--- config.mk ---
export PLATFORM = asap7
export DESIGN_NAME = div_unit
export DESIGN_NICKNAME = d
export VERILOG_FILES = /design/src/rtl/div_unit.sv
export SDC_FILE = /design/constraint.sdc
export NUM_CORES = 1
export LEC_CHECK = 0
export BUFFER_PORTS_ARGS = -buffer_cell BUFx2_ASAP7_75t_R
export CELL_PAD_IN_SITES_DETAIL_PLACEMENT = 0
export CELL_PAD_IN_SITES_GLOBAL_PLACEMENT = 1
export CORE_MARGIN = 1
export CORE_UTILIZATION = 55
export CORNER = BC
export CTS_BUF_LIST = BUFx4_ASAP7_75t_R
export DETAILED_ROUTE_END_ITERATION = 7
export GPL_TIMING_DRIVEN = 0
export PLACE_DENSITY_LB_ADDON = 0.1
export REMOVE_ABC_BUFFERS = 1
export SETUP_SLACK_MARGIN = 15.0
export SYNTH_ARGS = -nofsm -noshare
export SYNTH_HDL_FRONTEND = slang
export SYNTH_SLANG_ARGS = --single-unit
--- constraint.sdc ---
# times in ps, capacitances in fF
create_clock -name clk -period 1160 [get_ports clk]
set_input_delay 232 -clock clk [delete_from_list [all_inputs] [get_ports clk]]
set_output_delay 232 -clock clk [all_outputs]
set_load 5 [all_outputs]
--- src/rtl/div_unit.sv ---
// Iterative RV32M divider (DIV/DIVU/REM/REMU), radix-2 restoring, one quotient bit per cycle.
// Request and response each use a valid/ready handshake; divide-by-zero and overflow finish immediately.
module div_unit #(
  parameter int XLEN = 32
) (
  input  logic            clk,
  input  logic            rst,
  input  logic            req_valid,
  output logic            req_ready,
  input  logic [1:0]      req_op,
  input  logic [XLEN-1:0] req_a,
  input  logic [XLEN-1:0] req_b,
  output logic            resp_valid,
  input  logic            resp_ready,
  output logic [XLEN-1:0] resp_data,
  output logic            busy
);

  localparam int CW = $clog2(XLEN) + 1;

  typedef enum logic [1:0] {S_IDLE, S_CALC, S_DONE} state_t;

  state_t          state, state_nxt;
  logic [CW-1:0]   count;
  logic            op_rem, neg_q, neg_r;
  logic [XLEN-1:0] divisor, quo, rem;

  logic            is_signed, a_neg, b_neg, div_zero, overflow, special, last;
  logic [XLEN-1:0] a_abs, b_abs, special_res;
  logic [XLEN:0]   rem_shift, diff;
  logic            q_bit;
  logic [XLEN-1:0] rem_step, quo_step, q_fix, r_fix;

  // Operand conditioning at the accept edge
  always_comb begin
    is_signed   = ~req_op[0];
    a_neg       = is_signed & req_a[XLEN-1];
    b_neg       = is_signed & req_b[XLEN-1];
    a_abs       = a_neg ? -req_a : req_a;
    b_abs       = b_neg ? -req_b : req_b;
    div_zero    = (req_b == '0);
    overflow    = is_signed & (req_a == {1'b1, {(XLEN-1){1'b0}}}) & (&req_b);
    special     = div_zero | overflow;
    if (div_zero) special_res = req_op[1] ? req_a : '1;
    else          special_res = req_op[1] ? '0 : req_a;
  end

  // One restoring step: shift remainder:dividend left, trial-subtract |b|
  always_comb begin
    rem_shift = {rem, quo[XLEN-1]};
    diff      = rem_shift - {1'b0, divisor};
    q_bit     = ~diff[XLEN];
    rem_step  = q_bit ? diff[XLEN-1:0] : rem_shift[XLEN-1:0];
    quo_step  = {quo[XLEN-2:0], q_bit};
    q_fix     = neg_q ? -quo_step : quo_step;
    r_fix     = neg_r ? -rem_step : rem_step;
    last      = (count == CW'(XLEN - 1));
  end

  always_comb begin
    state_nxt  = state;
    req_ready  = 1'b0;
    resp_valid = 1'b0;
    busy       = 1'b0;
    case (state)
      S_IDLE: begin
        req_ready = 1'b1;
        if (req_valid) state_nxt = special ? S_DONE : S_CALC;
      end
      S_CALC: begin
        busy = 1'b1;
        if (last) state_nxt = S_DONE;
      end
      S_DONE: begin
        busy       = 1'b1;
        resp_valid = 1'b1;
        if (resp_ready) state_nxt = S_IDLE;
      end
      default: state_nxt = S_IDLE;
    endcase
  end

  always_ff @(posedge clk or posedge rst) begin
    if (rst) state <= S_IDLE;
    else     state <= state_nxt;
  end

  always_ff @(posedge clk or posedge rst) begin
    if (rst) begin
      count     <= '0;
      op_rem    <= 1'b0;
      neg_q     <= 1'b0;
      neg_r     <= 1'b0;
      divisor   <= '0;
      quo       <= '0;
      rem       <= '0;
      resp_data <= '0;
    end else begin
      case (state)
        S_IDLE: begin
          if (req_valid) begin
            op_rem  <= req_op[1];
            neg_q   <= is_signed & (req_a[XLEN-1] ^ req_b[XLEN-1]);
            neg_r   <= a_neg;
            divisor <= b_abs;
            quo     <= a_abs;
            rem     <= '0;
            count   <= '0;
            if (special) resp_data <= special_res;
          end
        end
        S_CALC: begin
          rem <= rem_step;
          quo <= quo_step;
          // Saturates at XLEN; the last step always leaves CALC
          if (count != CW'(XLEN)) count <= count + 1'b1;
          if (last) resp_data <= op_rem ? r_fix : q_fix;
        end
        default: ;
      endcase
    end
  end

endmodule

======== After elaboration in Yosys (flattened, before gate mapping) ========
Index checks and enable logic that the tools add are counted.
W data, S select, Z words.
word-level totals
  register bits after elaboration ......... 139
  latch bits .............................. 0
  memory bits (writable) .................. 0
  ROM bits ................................ 0
  input bits .............................. 70
  word-level logic and storage cells ...... 72
  memories kept ........................... 0
cells by class
  $add $sub $neg .......................... 6
  multipliers ............................. 0
  div/mod/pow operators ................... 0
  $lt $le $gt $ge ......................... 0
  equality and inequality tests ........... 10
  shift operators ......................... 0
  multiplexer cells ....................... 28
  bitwise gates (word level) .............. 9
  reductions and logical operators ........ 10
operators by type and width
  operator                number
  $mux W32                14
  $pmux W32 S2            3
  $neg A32 Y32            4
  $sub A33 B32 Y33        1
  $eq A32 B32 Y1 const B  1
  $logic_not A32 Y1       1
  $reduce_and A32 Y1      1
  $mux W6                 2
  $pmux W6 S2             1
  $ne A2 B2 Y1 const B    5
  $mux W2                 4
  $add A6 B1 Y6 const B   1
  $eq A6 B5 Y1 const B    1
  $ne A6 B6 Y1 const B    1
  $pmux W2 S3             1
  $reduce_and A3 Y1       2
  $and A1 B1 Y1           5
  $reduce_and A2 Y1       2
  $reduce_and A4 Y1       1
  $mux W1                 3
  $eq A2 B1 Y1 const B    1
  $eq A2 B2 Y1 const B    1
  $logic_not A2 Y1        1
  $not A1 Y1              2
  4 further kinds         4

======== Logic depth before layout (Yosys ltp) ========
Gate-level depths: netlist of the first run.
  word-level depth ........................ 7
  mapped depth ............................ 18
  gate-level depth less buffers ........... 15

======== Worst setup path before layout of the first run ========
No wires, ideal clock.
  kind .................................... input to register
  from .................................... input req_b[4]
  to ...................................... register resp_data[4]
  library setup time ...................... 14.7 ps
  data arrival time ....................... 627.9 ps
  required time ........................... 1,145.3 ps
  setup slack ............................. 517.4 ps
  stages on the path ...................... 15
  buffers on the path ..................... 5
  cells stage by stage .................... OR5x1 > OR5x1 > OR5x1 > OR3x1 > OR4x1 > OR3x1 > BUFx3 > OR3x1 > BUFx6f > OA211x2 > NOR3x1 > BUFx6f > BUFx3 > BUFx3 > OA22x2
between the ends
  longest elaborated chain between the ends .. 5
  elaborated cells between the ends (all ways) .. 10
RTL lines
  item                                                                RTL line  source
  from (decl)                                                         12        input logic [XLEN-1:0] req_b,
  $reduce_and A32 Y1 / $logic_not A32 Y1 (equally long branches)      42, 41
  $and A1 B1 Y1 / $mux W32 (equally long branches)                    42, 44
  $or A1 B1 Y1 / $mux W32 (equally long branches)                     43, 109
  $ne A2 B2 Y1 (no line) / $mux W32 (equally long branches)           --
  $reduce_and A4 Y1 (no line) / $pmux W32 S2 (equally long branches)  --
  to (signal assigned)                                                109       if (special) resp_data <= special_res;
  to (signal assigned)                                                117       if (last) resp_data <= op_rem ? r_fix : q_fix;
  to (decl)                                                           15        output logic [XLEN-1:0] resp_data,
Several ways; a longest one is shown, not always the timed one. The select of a mux whose other input is x is not followed.
A chain may end at the register's enable or synchronous reset.

======== Worst setup path in the final report of the first run ========
  from .................................... input req_b[1]
  to ...................................... register resp_data[27]
Same word-level chain as after synthesis.

==> impl_summary.log, run 1 <==
INFO  metric outcome = complete, no violations
INFO  metric core = 371.6 sq um
INFO  metric power_density = roughly 10000 nW/um^2
INFO  metric final_stage_net_count = 1826
INFO  metric rsz0062_at_grt = false
INFO  metric total_die_area = 458.9 sq um
INFO  metric timing.critical_path.slowest_stage_cell = OR3x1
INFO  metric grt_pass1_vias = 14490
INFO  metric grt.overflow.total = 0
INFO  metric num_rows = 71
INFO  metric worst_pin_slew = 274.7 ps
INFO  metric clk_transition_reported_paths = 19 ps
INFO  metric synthesis.instances = 1588
INFO  metric worst_voltage_drop_across_the_vdd_grid = 3.809 mV
INFO  metric setup_repair_bufs_after_cts = 0
INFO  metric path_class = primary input to flop
INFO  metric postSynthRegisterBits = between 100 and 150
INFO  metric antenna-diode-count = 0
INFO  metric top_level_i_o_count = about 110
INFO  metric tritoncts.num_buffers = 17
INFO  metric timing.clock.skew = 4.743 ps
INFO  metric ctsHtreeMaxLevel = 4
INFO  metric routed-via-count = 16340
INFO  metric resized_after_cts = 0
INFO  metric overall_power_of_the_completed_layout = 2.229 mW
INFO  metric setup-violations-final = 0
INFO  metric floorplan.die.width = 21.42 um
INFO  metric synth.avg_cell_area = 0.1307 sq um
INFO  metric synth.yosys.seq_area_share = between 20% and 30%
INFO  metric worst_ep_required_time = 1212 ps
INFO  metric r2r_setup_slack = 539 ps
INFO  metric relSlewSlack = 14.14%
INFO  metric crit_path_cell_trace = BUFx2 > OR5x1 > OR5x1 > OR5x1 > OR3x1 > OR4x1 > OR3x1 > OR3x1 > OA211x2 > OR3x1 > OR3x1 > OA21x2 > OA21x2
INFO  metric global_route.usage.total = 13.29%
INFO  metric post-dp-hpwl = 3.839 mm
INFO  metric drv_cap = 0
INFO  metric crit_path_start_kind = primary input
INFO  metric yosysWarningCount = 1
INFO  metric antenna_left = 0
INFO  metric setup_total_negative_slack = 0 ps
INFO  metric post_synth_arst_share = 100.0%
INFO  metric route.layer.m2.wl = 1.854 mm
INFO  metric slowest_delay = just under 100 ps
INFO  metric drc = 0
INFO  metric syn-cell-area = between 200 and 250 sq um
INFO  metric die_height = 21.42 um
INFO  metric clockRootBuffer = BUFx4
INFO  metric post_synth_num_cell_types = 43
INFO  metric achievable-frequency = between 1 and 1.5 GHz
INFO  metric grt_max_degree = 57
INFO  metric timing.final.crit_period = 756.0 ps
INFO  metric setup.worst_path.end_class = flop
INFO  metric area.growth.synth_to_final = 7.413%
INFO  metric route.detailed.wl_per_inst = ~2.7 um
INFO  metric m3_wirelength = 2.590 mm
INFO  metric leakagePower = between 100 and 150 nW
INFO  metric port-buffer-count = 104
INFO  metric clock_latency = 58 ps
INFO  metric period_share = 65.17%
INFO  metric critPathMaxFanout = 33
INFO  metric worst_path_most_repeated_cell = OR3x1
INFO  metric hp-class = flop to flop
INFO  metric postSynth.topFlopCell = DFFASRHQNx1
INFO  metric gp_routability_congestion = 0.5886
INFO  metric cts_num_sinks = 139
INFO  metric final_layout_size_suffix_gt1_share = 41.46%
INFO  metric drt_iter0_markers = 368
INFO  metric critical-path-top-delay-family = simple AND/OR/NAND/NOR gates
INFO  metric grt_first_pass_wirelength = 7.762 mm
INFO  metric m4_wirelength = roughly 570 um
INFO  metric detail_route.vias_per_cell = 8.554
INFO  metric clock_tree.buffer_depth = 2
INFO  metric drt_wl_total = 5.100 mm
INFO  metric cts_hold_buf = 0
INFO  metric tritoncts = built
INFO  metric worst-path-buf-inv = 1
INFO  metric maxSlewViolCount = 0
INFO  metric first_pass_iters = 4
INFO  metric timing_hold_violations_final = 0
INFO  metric start_util = 55.83%
INFO  metric worstPathArrival = 808 ps
## cell families after synthesis
family          Yosys count  share of synthesized area (%)
fa+ha+maj                42                          2.691
flops                   139                          25.40
xor+xnor                171                          13.22
simple gates            499                          22.37
compound gates          505                          29.90
other cells               1                        0.02108
buf+inv                 231                          6.409
## per-stage QoR
stage / area (sq um) / instances / utilization [%] / hold WS [ps] / worst slack (ps)
floorplan: 205.9 / 1625 / - / 37.36 / 412.5
global placement: 217.6 / 1871 / 58.56 / 38.50 / 312.1
detailed placement: 219.9 / 1878 / 59.17 / 38.55 / 354.5
CTS: 222.9 / 1910 / 59.97 / 38.68 / 415.7
global route: 222.9 / 1910 / 59.97 / 40.31 / 397.7
finish: 222.9 / 1910 / 59.97 / 38.78 / 404.0
## worst paths after layout
path                                from            end  cells after the start
min in group asynchronous            rst   resp_data[3]                      2
hold / removal             resp_data[26]  resp_data[26]                      1
hold reg to reg            resp_data[26]  resp_data[26]                      1
setup / recovery                req_b[1]  resp_data[27]                     13
setup reg to reg                 quo[31]  resp_data[28]                     15
max in group asynchronous            rst    divisor[22]                      3
## layout make-up
| type | instances | area (sq um) |
|---|---|---|
| timing repair buffer | 111 | 9.710 |
| tap | 142 | 4.141 |
| multi-input combinational | 1217 | 141.6 |
| clock inverter | 12 | 0.9185 |
| fill | 2130 | 148.8 |
| sequential | 139 | 52.69 |
| inverter | 130 | 5.715 |
| clock buffer | 20 | 2.041 |
| tie | 139 | 6.080 |
## cells in the mapped netlist (4+ instances only)
cell type | instances | area share, %
OAI21x1 | 52 | 2.9
AND4x1 | 45 | 2.2
NOR2x1 | 28 | 1.2
XOR2x2 | 44 | 3.4
OR5x1 | 11 | 0.62
DFFASRHQNx1 | 139 | 25
XNOR2x2 | 127 | 9.8
MAJx2 | 41 | 2.6
AO221x1 | 17 | 1.2
AO32x1 | 22 | 1.2
OA31x2 | 10 | 1.1
NAND3x1 | 6 | 0.46
AND3x1 | 77 | 3.2
AOI22x1 | 7 | 0.49
AO22x1 | 13 | 0.82
BUFx2 | 94 | 3.3
AND5x1 | 23 | 1.3
OR4x1 | 17 | 0.84
INVx1 | 130 | 2.7
BUFx3 | 4 | 0.17
AO31x2 | 18 | 2.0
AOI21x1 | 19 | 1.1
OA222x2 | 20 | 1.7
AOI211x1 | 9 | 0.76
AO21x1 | 103 | 4.3
AO211x2 | 4 | 0.45
OR2x2 | 44 | 1.9
OAI22x1 | 34 | 2.4
OA211x2 | 45 | 2.5
OA21x2 | 120 | 5.9
OR3x1 | 54 | 2.3
AND2x2 | 104 | 4.4
OA22x2 | 6 | 0.42
NOR3x1 | 5 | 0.39
NAND2x1 | 84 | 3.5
## sequential cells by signal, indices dropped and copies added (netlist names)
register	cells
neg_r	1
neg_q	1
count	6
rem	32
state	2
resp_data	32
quo	32
divisor	32
op_rem	1
## where the power goes
group	internal (mW)	total, mW	switching [mW]
clock	0.0462	0.120	0.0737
sequential	0.300	0.451	0.151
combinational	0.842	1.66	0.815
## cell usage in the layout (no fill, tap or decap), drive strengths merged, types with 18 or more instances in the layout
master     count
INV          142
DFFASRHQN    139
TIEHI        139
BUF          131
XNOR2        127
OA21         120
AND2         104
AO21         103
NAND2         85
AND3          77
OR3           54
OAI21         52
OA211         45
AND4          45
OR2           44
XOR2          44
MAJ           41
OAI22         34
NOR2          28
AND5          23
AO32          22
OA222         20
AOI21         19
AO31          18
## metal layers
| metal | global-route usage, % | up-vias | share of wire [%] |
|---|---|---|---|
| M7 | 0 | - | 0 |
| M6 | 0 | 0 | 0 |
| M5 | 2.390 | 0 | 1.8 |
| M4 | 3.282 | 107 | 11 |
| M3 | 27.74 | 1073 | 51 |
| M2 | 31.10 | 9211 | 36 |
| M1 | - | 5947 | - |
No activity file was read; power rests on OpenSTA's default activity.
==> run 2, diff against run 1 <==
--- a/config.mk
+++ b/config.mk
@@ -9,7 +9,7 @@
 export CELL_PAD_IN_SITES_DETAIL_PLACEMENT = 0
 export CELL_PAD_IN_SITES_GLOBAL_PLACEMENT = 1
 export CORE_MARGIN = 1
-export CORE_UTILIZATION = 55
+export CORE_UTILIZATION = 51
 export CORNER = BC
 export CTS_BUF_LIST = BUFx4_ASAP7_75t_R
 export DETAILED_ROUTE_END_ITERATION = 7
==> constraint.sdc (replaced) <==
# times in ps, capacitances in fF
create_clock -name clk -period 710 [get_ports clk]
set_input_delay 142 -clock clk [delete_from_list [all_inputs] [get_ports clk]]
set_output_delay 142 -clock clk [all_outputs]
set_load 5 [all_outputs]
==> impl_summary.log, run 2 (same netlist as run 1, synthesis figures left out) <==
INFO  metric clock_tree.buffer_depth = 2
INFO  metric drt_wl_total = between 5 and 6 mm
INFO  metric timing.clock.skew = 5.023 ps
INFO  metric drt_iter0_markers = 388
INFO  metric worst_path_most_repeated_cell = OR3x1
INFO  metric most_frequent_cells_in_the_layout = 139 x DFFASRHQNx1, 139 x TIEHIx1, 129 x INVx1
INFO  metric antenna_left = 0
INFO  metric global_route.usage.total = between 10% and 20%
INFO  metric place.detailed.instances = 1884
INFO  metric tritoncts.num_buffers = 17
INFO  metric num_rows = 74
INFO  metric clockRootBuffer = BUFx4
INFO  metric die_height = 22.17 um
INFO  metric period_share = 94.36%
INFO  metric slowest_delay = 99 ps
INFO  metric drc = 0
INFO  metric fin_area = 222.8 sq um
INFO  metric routed-via-count = 16160
INFO  metric final_critical_path_setup_slack = 40.07 ps
INFO  metric power_density = 16270 nW/um^2
INFO  metric m3_wirelength = roughly 2.5 mm
INFO  metric floorplan.die.width = between 20 and 25 um
INFO  metric crit_path_cell_trace = BUFx2 > OR5x1 > OR5x1 > OR5x1 > OR3x1 > OR4x1 > OR3x1 > OR3x1 > OA211x2 > OR3x1 > AND2x2 > OR3x1 > OA21x2
INFO  metric clk_transition_reported_paths = 17 ps
INFO  metric worst-path-buf-inv = 1
INFO  metric total_die_area = 491.5 sq um
INFO  metric post_dp_cell_area = 220.1 sq um
INFO  metric final_layout_size_suffix_gt1_share = 41.39%
INFO  metric grt.busiest_layer = M2
INFO  metric grt.overflow.total = 0
INFO  metric grt_max_degree = 58
INFO  metric hp-class = flop to flop
INFO  metric drv_cap = 0
INFO  metric m4_usage = 2.203%
INFO  metric timing.critical_path.slowest_stage_cell = OR3x1
INFO  metric port-buffer-count = between 100 and 150
INFO  metric setup.worst_path.end_class = flop
INFO  metric area.growth.synth_to_final = 7.371%
INFO  metric worst_pin_slew = about 270 ps
INFO  metric final_stage_net_count = 1826
INFO  metric worstPathArrival = 723 ps
INFO  metric core = 402.4 sq um
INFO  metric timing.final.crit_period = 669.9 ps
INFO  metric achievable-frequency = 1.493 GHz
INFO  metric gp_routability_congestion = 0.6093
INFO  metric cts_num_sinks = between 100 and 150
INFO  metric overall_power_of_the_completed_layout = 3.624 mW
INFO  metric top_level_i_o_count = between 100 and 150
INFO  metric pre_cts_ws = -13.75 ps
INFO  metric crit_path_start_kind = primary input
INFO  metric m3_demand_to_capacity_share_in_global_routing = about a quarter
INFO  metric rsz0062_at_grt = false
INFO  metric route.layer.m2.wl = about 2 mm
INFO  metric maxSlewViolCount = 0
INFO  metric relSlewSlack = 15.17%
INFO  metric resized_after_cts = 0
INFO  metric post-dp-hpwl = 3.876 mm
INFO  metric critPathMaxFanout = 33
INFO  metric critical-path-top-delay-family = simple AND/OR/NAND/NOR gates
INFO  metric m4_wirelength = 452 um
INFO  metric path_class = primary input to flop
INFO  metric detail_route.vias_per_cell = 8.445
INFO  metric grt_first_pass_wirelength = 7.754 mm
INFO  metric final_core_utilization = 55.36%
INFO  metric grt_pass1_vias = 14130
INFO  metric global_route.usage.m2 = 30.87%
INFO  metric start_util = 51.56%
INFO  metric setup_repair_bufs_after_cts = 0
INFO  metric leakagePower = roughly 130 nW
INFO  metric clock_latency = 60 ps
INFO  metric cts_hold_buf = 0
INFO  metric worst_voltage_drop_across_the_vdd_grid = 5.183 mV
INFO  metric outcome = complete, no violations
INFO  metric timing_hold_violations_final = 0
INFO  metric worst_ep_required_time = 763 ps
INFO  metric post_layout_nonfiller_instances = 1914
INFO  metric first_pass_iters = 4
INFO  metric ctsHtreeMaxLevel = 4
INFO  metric route.detailed.wl_per_inst = 2.676 um
INFO  metric antenna-diode-count = 0
INFO  metric setup-violations-final = 0
INFO  metric tritoncts = built
-- run 2: final timing paths --
check,from,to,slack [ps],cells after the start
min in group asynchronous,rst,divisor[5],92,2
max reg2reg,quo[31],resp_data[28],101,15
max,req_b[1],resp_data[30],40,13
min reg2reg,resp_data[13],resp_data[13],39,1
max in group asynchronous,rst,resp_data[27],492,4
min,resp_data[13],resp_data[13],39,1
-- run 2: through the flow --
step                hold slack (ps)  TNS [ps]
detailed placement            38.73    -17.10
finish                        38.97         0
CTS                           38.87         0
global placement              38.62    -568.5
global route                  40.26         0
floorplan                     37.36         0
-- run 2: worst reg2reg max path, delay by kind of cell (launching register included) --
family | cells | stage delay, ps
DFF | 1 | 56
AOI/OAI and AO/OA | 6 | 204
and+or+nand+nor | 6 | 259
adders and majority gates | 2 | 52
buffers and inverters | 1 | 25
-- run 2: layer usage --
metal / share of wire (%) / vias to the layer above
M1: - / 5945
M2: 40 / 9145
M3: 49 / 979
M4: 8.8 / 95
M5: 2.4 / 0
M6: 0 / 0
M7: 0 / -
-- run 2: power breakdown --
part	internal (mW)	switching (mW)
sequential	0.491	0.247
clock	0.0724	0.113
combinational	1.38	1.32
total	1.94	1.69
-- run 2: area by class of cell --
type                       count  area, sq um
clock buffer                  20        2.041
timing repair buffer         111        9.710
inverter                     130        5.715
multi-input combinational   1217        141.6
fill                        2353        179.7
tie                          139        6.080
clock inverter                10       0.6561
tap                          148        4.316
sequential                   139        52.69
==> run 3, diff against run 2 <==
--- a/config.mk
+++ b/config.mk
@@ -9,7 +9,7 @@
 export CELL_PAD_IN_SITES_DETAIL_PLACEMENT = 0
 export CELL_PAD_IN_SITES_GLOBAL_PLACEMENT = 1
 export CORE_MARGIN = 1
-export CORE_UTILIZATION = 51
+export CORE_UTILIZATION = 40
 export CORNER = BC
 export CTS_BUF_LIST = BUFx4_ASAP7_75t_R
 export DETAILED_ROUTE_END_ITERATION = 7
==> constraint.sdc (replaced) <==
# times in ps, capacitances in fF
create_clock -name clk -period 675 [get_ports clk]
set_input_delay 135 -clock clk [delete_from_list [all_inputs] [get_ports clk]]
set_output_delay 135 -clock clk [all_outputs]
set_load 5 [all_outputs]
==> impl_summary.log, run 3 (same netlist as run 1, synthesis figures left out) <==
INFO  metric outcome = complete, no violations
INFO  metric setup_repair_bufs_after_cts = 0
INFO  metric drv_cap = 0
INFO  metric grt_pass1_vias = between 10000 and 15000
INFO  metric rsz0062_at_grt = false
INFO  metric path_class = primary input to flop
INFO  metric hp-class = flop to flop
INFO  metric antenna-diode-count = 0
INFO  metric overall_power_of_the_completed_layout = 3.844 mW
INFO  metric tritoncts = built
INFO  metric achievable-frequency = 1.527 GHz
INFO  metric setup-violations-final = 0
INFO  metric worst_pin_slew = 272.4 ps
INFO  metric antenna_left = 0
INFO  metric ctsHtreeMaxLevel = 4
INFO  metric final_core_utilization = 43.55%
INFO  metric gp_routability_congestion = 0.5784
INFO  metric start_util = 40.24%
INFO  metric clk_transition_reported_paths = 18 ps
INFO  metric area.growth.synth_to_final = 8.228%
INFO  metric die_height = 24.78 um
INFO  metric clock_tree.buffer_depth = 2
INFO  metric drc = 0
INFO  metric leakagePower = 132.4 nW
INFO  metric final_critical_path_setup_slack = 20.30 ps
INFO  metric worst_ep_required_time = between 700 and 800 ps
INFO  metric post-dp-hpwl = 4.156 mm
INFO  metric crit_path_start_kind = primary input
INFO  metric most_frequent_cells_in_the_layout = 139 x DFFASRHQNx1, 139 x TIEHIx1, 129 x INVx1
INFO  metric port-buffer-count = 104
INFO  metric setup.worst_path.end_class = flop
INFO  metric drt_iter0_markers = 363
INFO  metric tritoncts.num_buffers = 17
INFO  metric clockRootBuffer = BUFx4
INFO  metric worstPathArrival = 711 ps
INFO  metric top_level_i_o_count = 105
INFO  metric cts_num_sinks = between 100 and 150
INFO  metric drt_wl_total = 5.485 mm
INFO  metric worst_voltage_drop_across_the_vdd_grid = about 4.4 mV
INFO  metric route.detailed.wl_per_inst = 2.830 um
INFO  metric relSlewSlack = 14.88%
INFO  metric routed-via-count = ~16000
INFO  metric grt_first_pass_wirelength = 8.204 mm
INFO  metric final_layout_size_suffix_gt1_share = 41.58%
INFO  metric final_stage_net_count = roughly 1800
INFO  metric timing.final.crit_period = 654.7 ps
INFO  metric detail_route.vias_per_cell = 8.265
INFO  metric first_pass_iters = 5
INFO  metric global_route.usage.total = 10.80%
INFO  metric post_layout_nonfiller_instances = 1938
INFO  metric total_die_area = about 610 sq um
INFO  metric place.detailed.instances = 1906
INFO  metric timing.clock.skew = approximately 5 ps
INFO  metric power_density = around 17000 nW/um^2
INFO  metric grt_max_degree = 57
INFO  metric num_rows = 84
INFO  metric pre_cts_ws = -51.90 ps
INFO  metric grt.overflow.total = 0
INFO  metric core = between 500 and 600 sq um
INFO  metric period_share = 96.99%
INFO  metric floorplan.die.width = 24.78 um
INFO  metric critPathMaxFanout = 16
INFO  metric clock_latency = 63 ps
INFO  metric timing_hold_violations_final = 0
INFO  metric setup_total_negative_slack = 0 ps
INFO  metric maxSlewViolCount = 0
INFO  metric cts_hold_buf = 0
run 3: changes by cell type in the layout (fill, tap and decap cells not counted), sizes merged:
| cell | change |
|---|---|
| INV | +3 |
| CKINVDC | +1 |
run 3: timing repair:
| item | CTS | global route |
|---|---|---|
| resized for setup | 0 | 1 |
| endpoints found under the setup margin | 0 | 7 |
| endpoints found under the hold margin | 0 | 0 |
run 3: metal layers:
layer / track usage [%] / wire length, um
M7: 0 / 0
M6: 0 / 0
M5: 1.783 / 87
M4: 2.687 / 334
M3: 21.65 / 2685
M2: 26.35 / 2377
run 3: through the flow:
stage / hold slack (ps) / cell area [sq um]
floorplan: 37.36 / 205.9
global placement: 38.71 / 218.4
detailed placement: 38.82 / 221.3
CTS: 38.96 / 224.5
global route: 40.26 / 224.6
finish: 39.02 / 224.6
run 3: report_power, final:
part	total, mW	switching, mW	internal [mW]
clock	0.210	0.134	0.0760
sequential	0.778	0.263	0.516
combinational	2.86	1.41	1.45
total	3.84	1.80	2.04
run 3: final cells by class:
cell class	count	area (sq um)
Clock buffer	18	1.837
Inverter	130	5.715
Timing Repair Buffer	113	10.35
Tap cell	168	4.899
Fill cell	2785	291.0
Multi-Input combinational cell	1217	141.6
Sequential cell	139	52.69
Clock inverter	14	1.400
Tie cell	139	6.080
run 3: final timing paths:
check,start,slack (ps),end,cells after the start
max,req_b[1],20,resp_data[14],16
min,resp_data[26],39,resp_data[26],1
max reg2reg,quo[31],54,resp_data[28],15
min reg2reg,resp_data[26],39,resp_data[26],1
max in group asynchronous,rst,510,quo[28],3
min in group asynchronous,rst,82,divisor[3],2
run 3: worst max-delay path: stages:
cell and delay (ps):
BUFx2 16, OR5x1 39, OR5x1 46, OR5x1 46, OR3x1 32, OR4x1 34, OR3x1 43, OR3x1 58
OA211x2 55, NOR3x1 37, BUFx12f 26, BUFx12f 18, NAND2x2 18, AO21x1 21, AO21x1 17, OA211x2 26
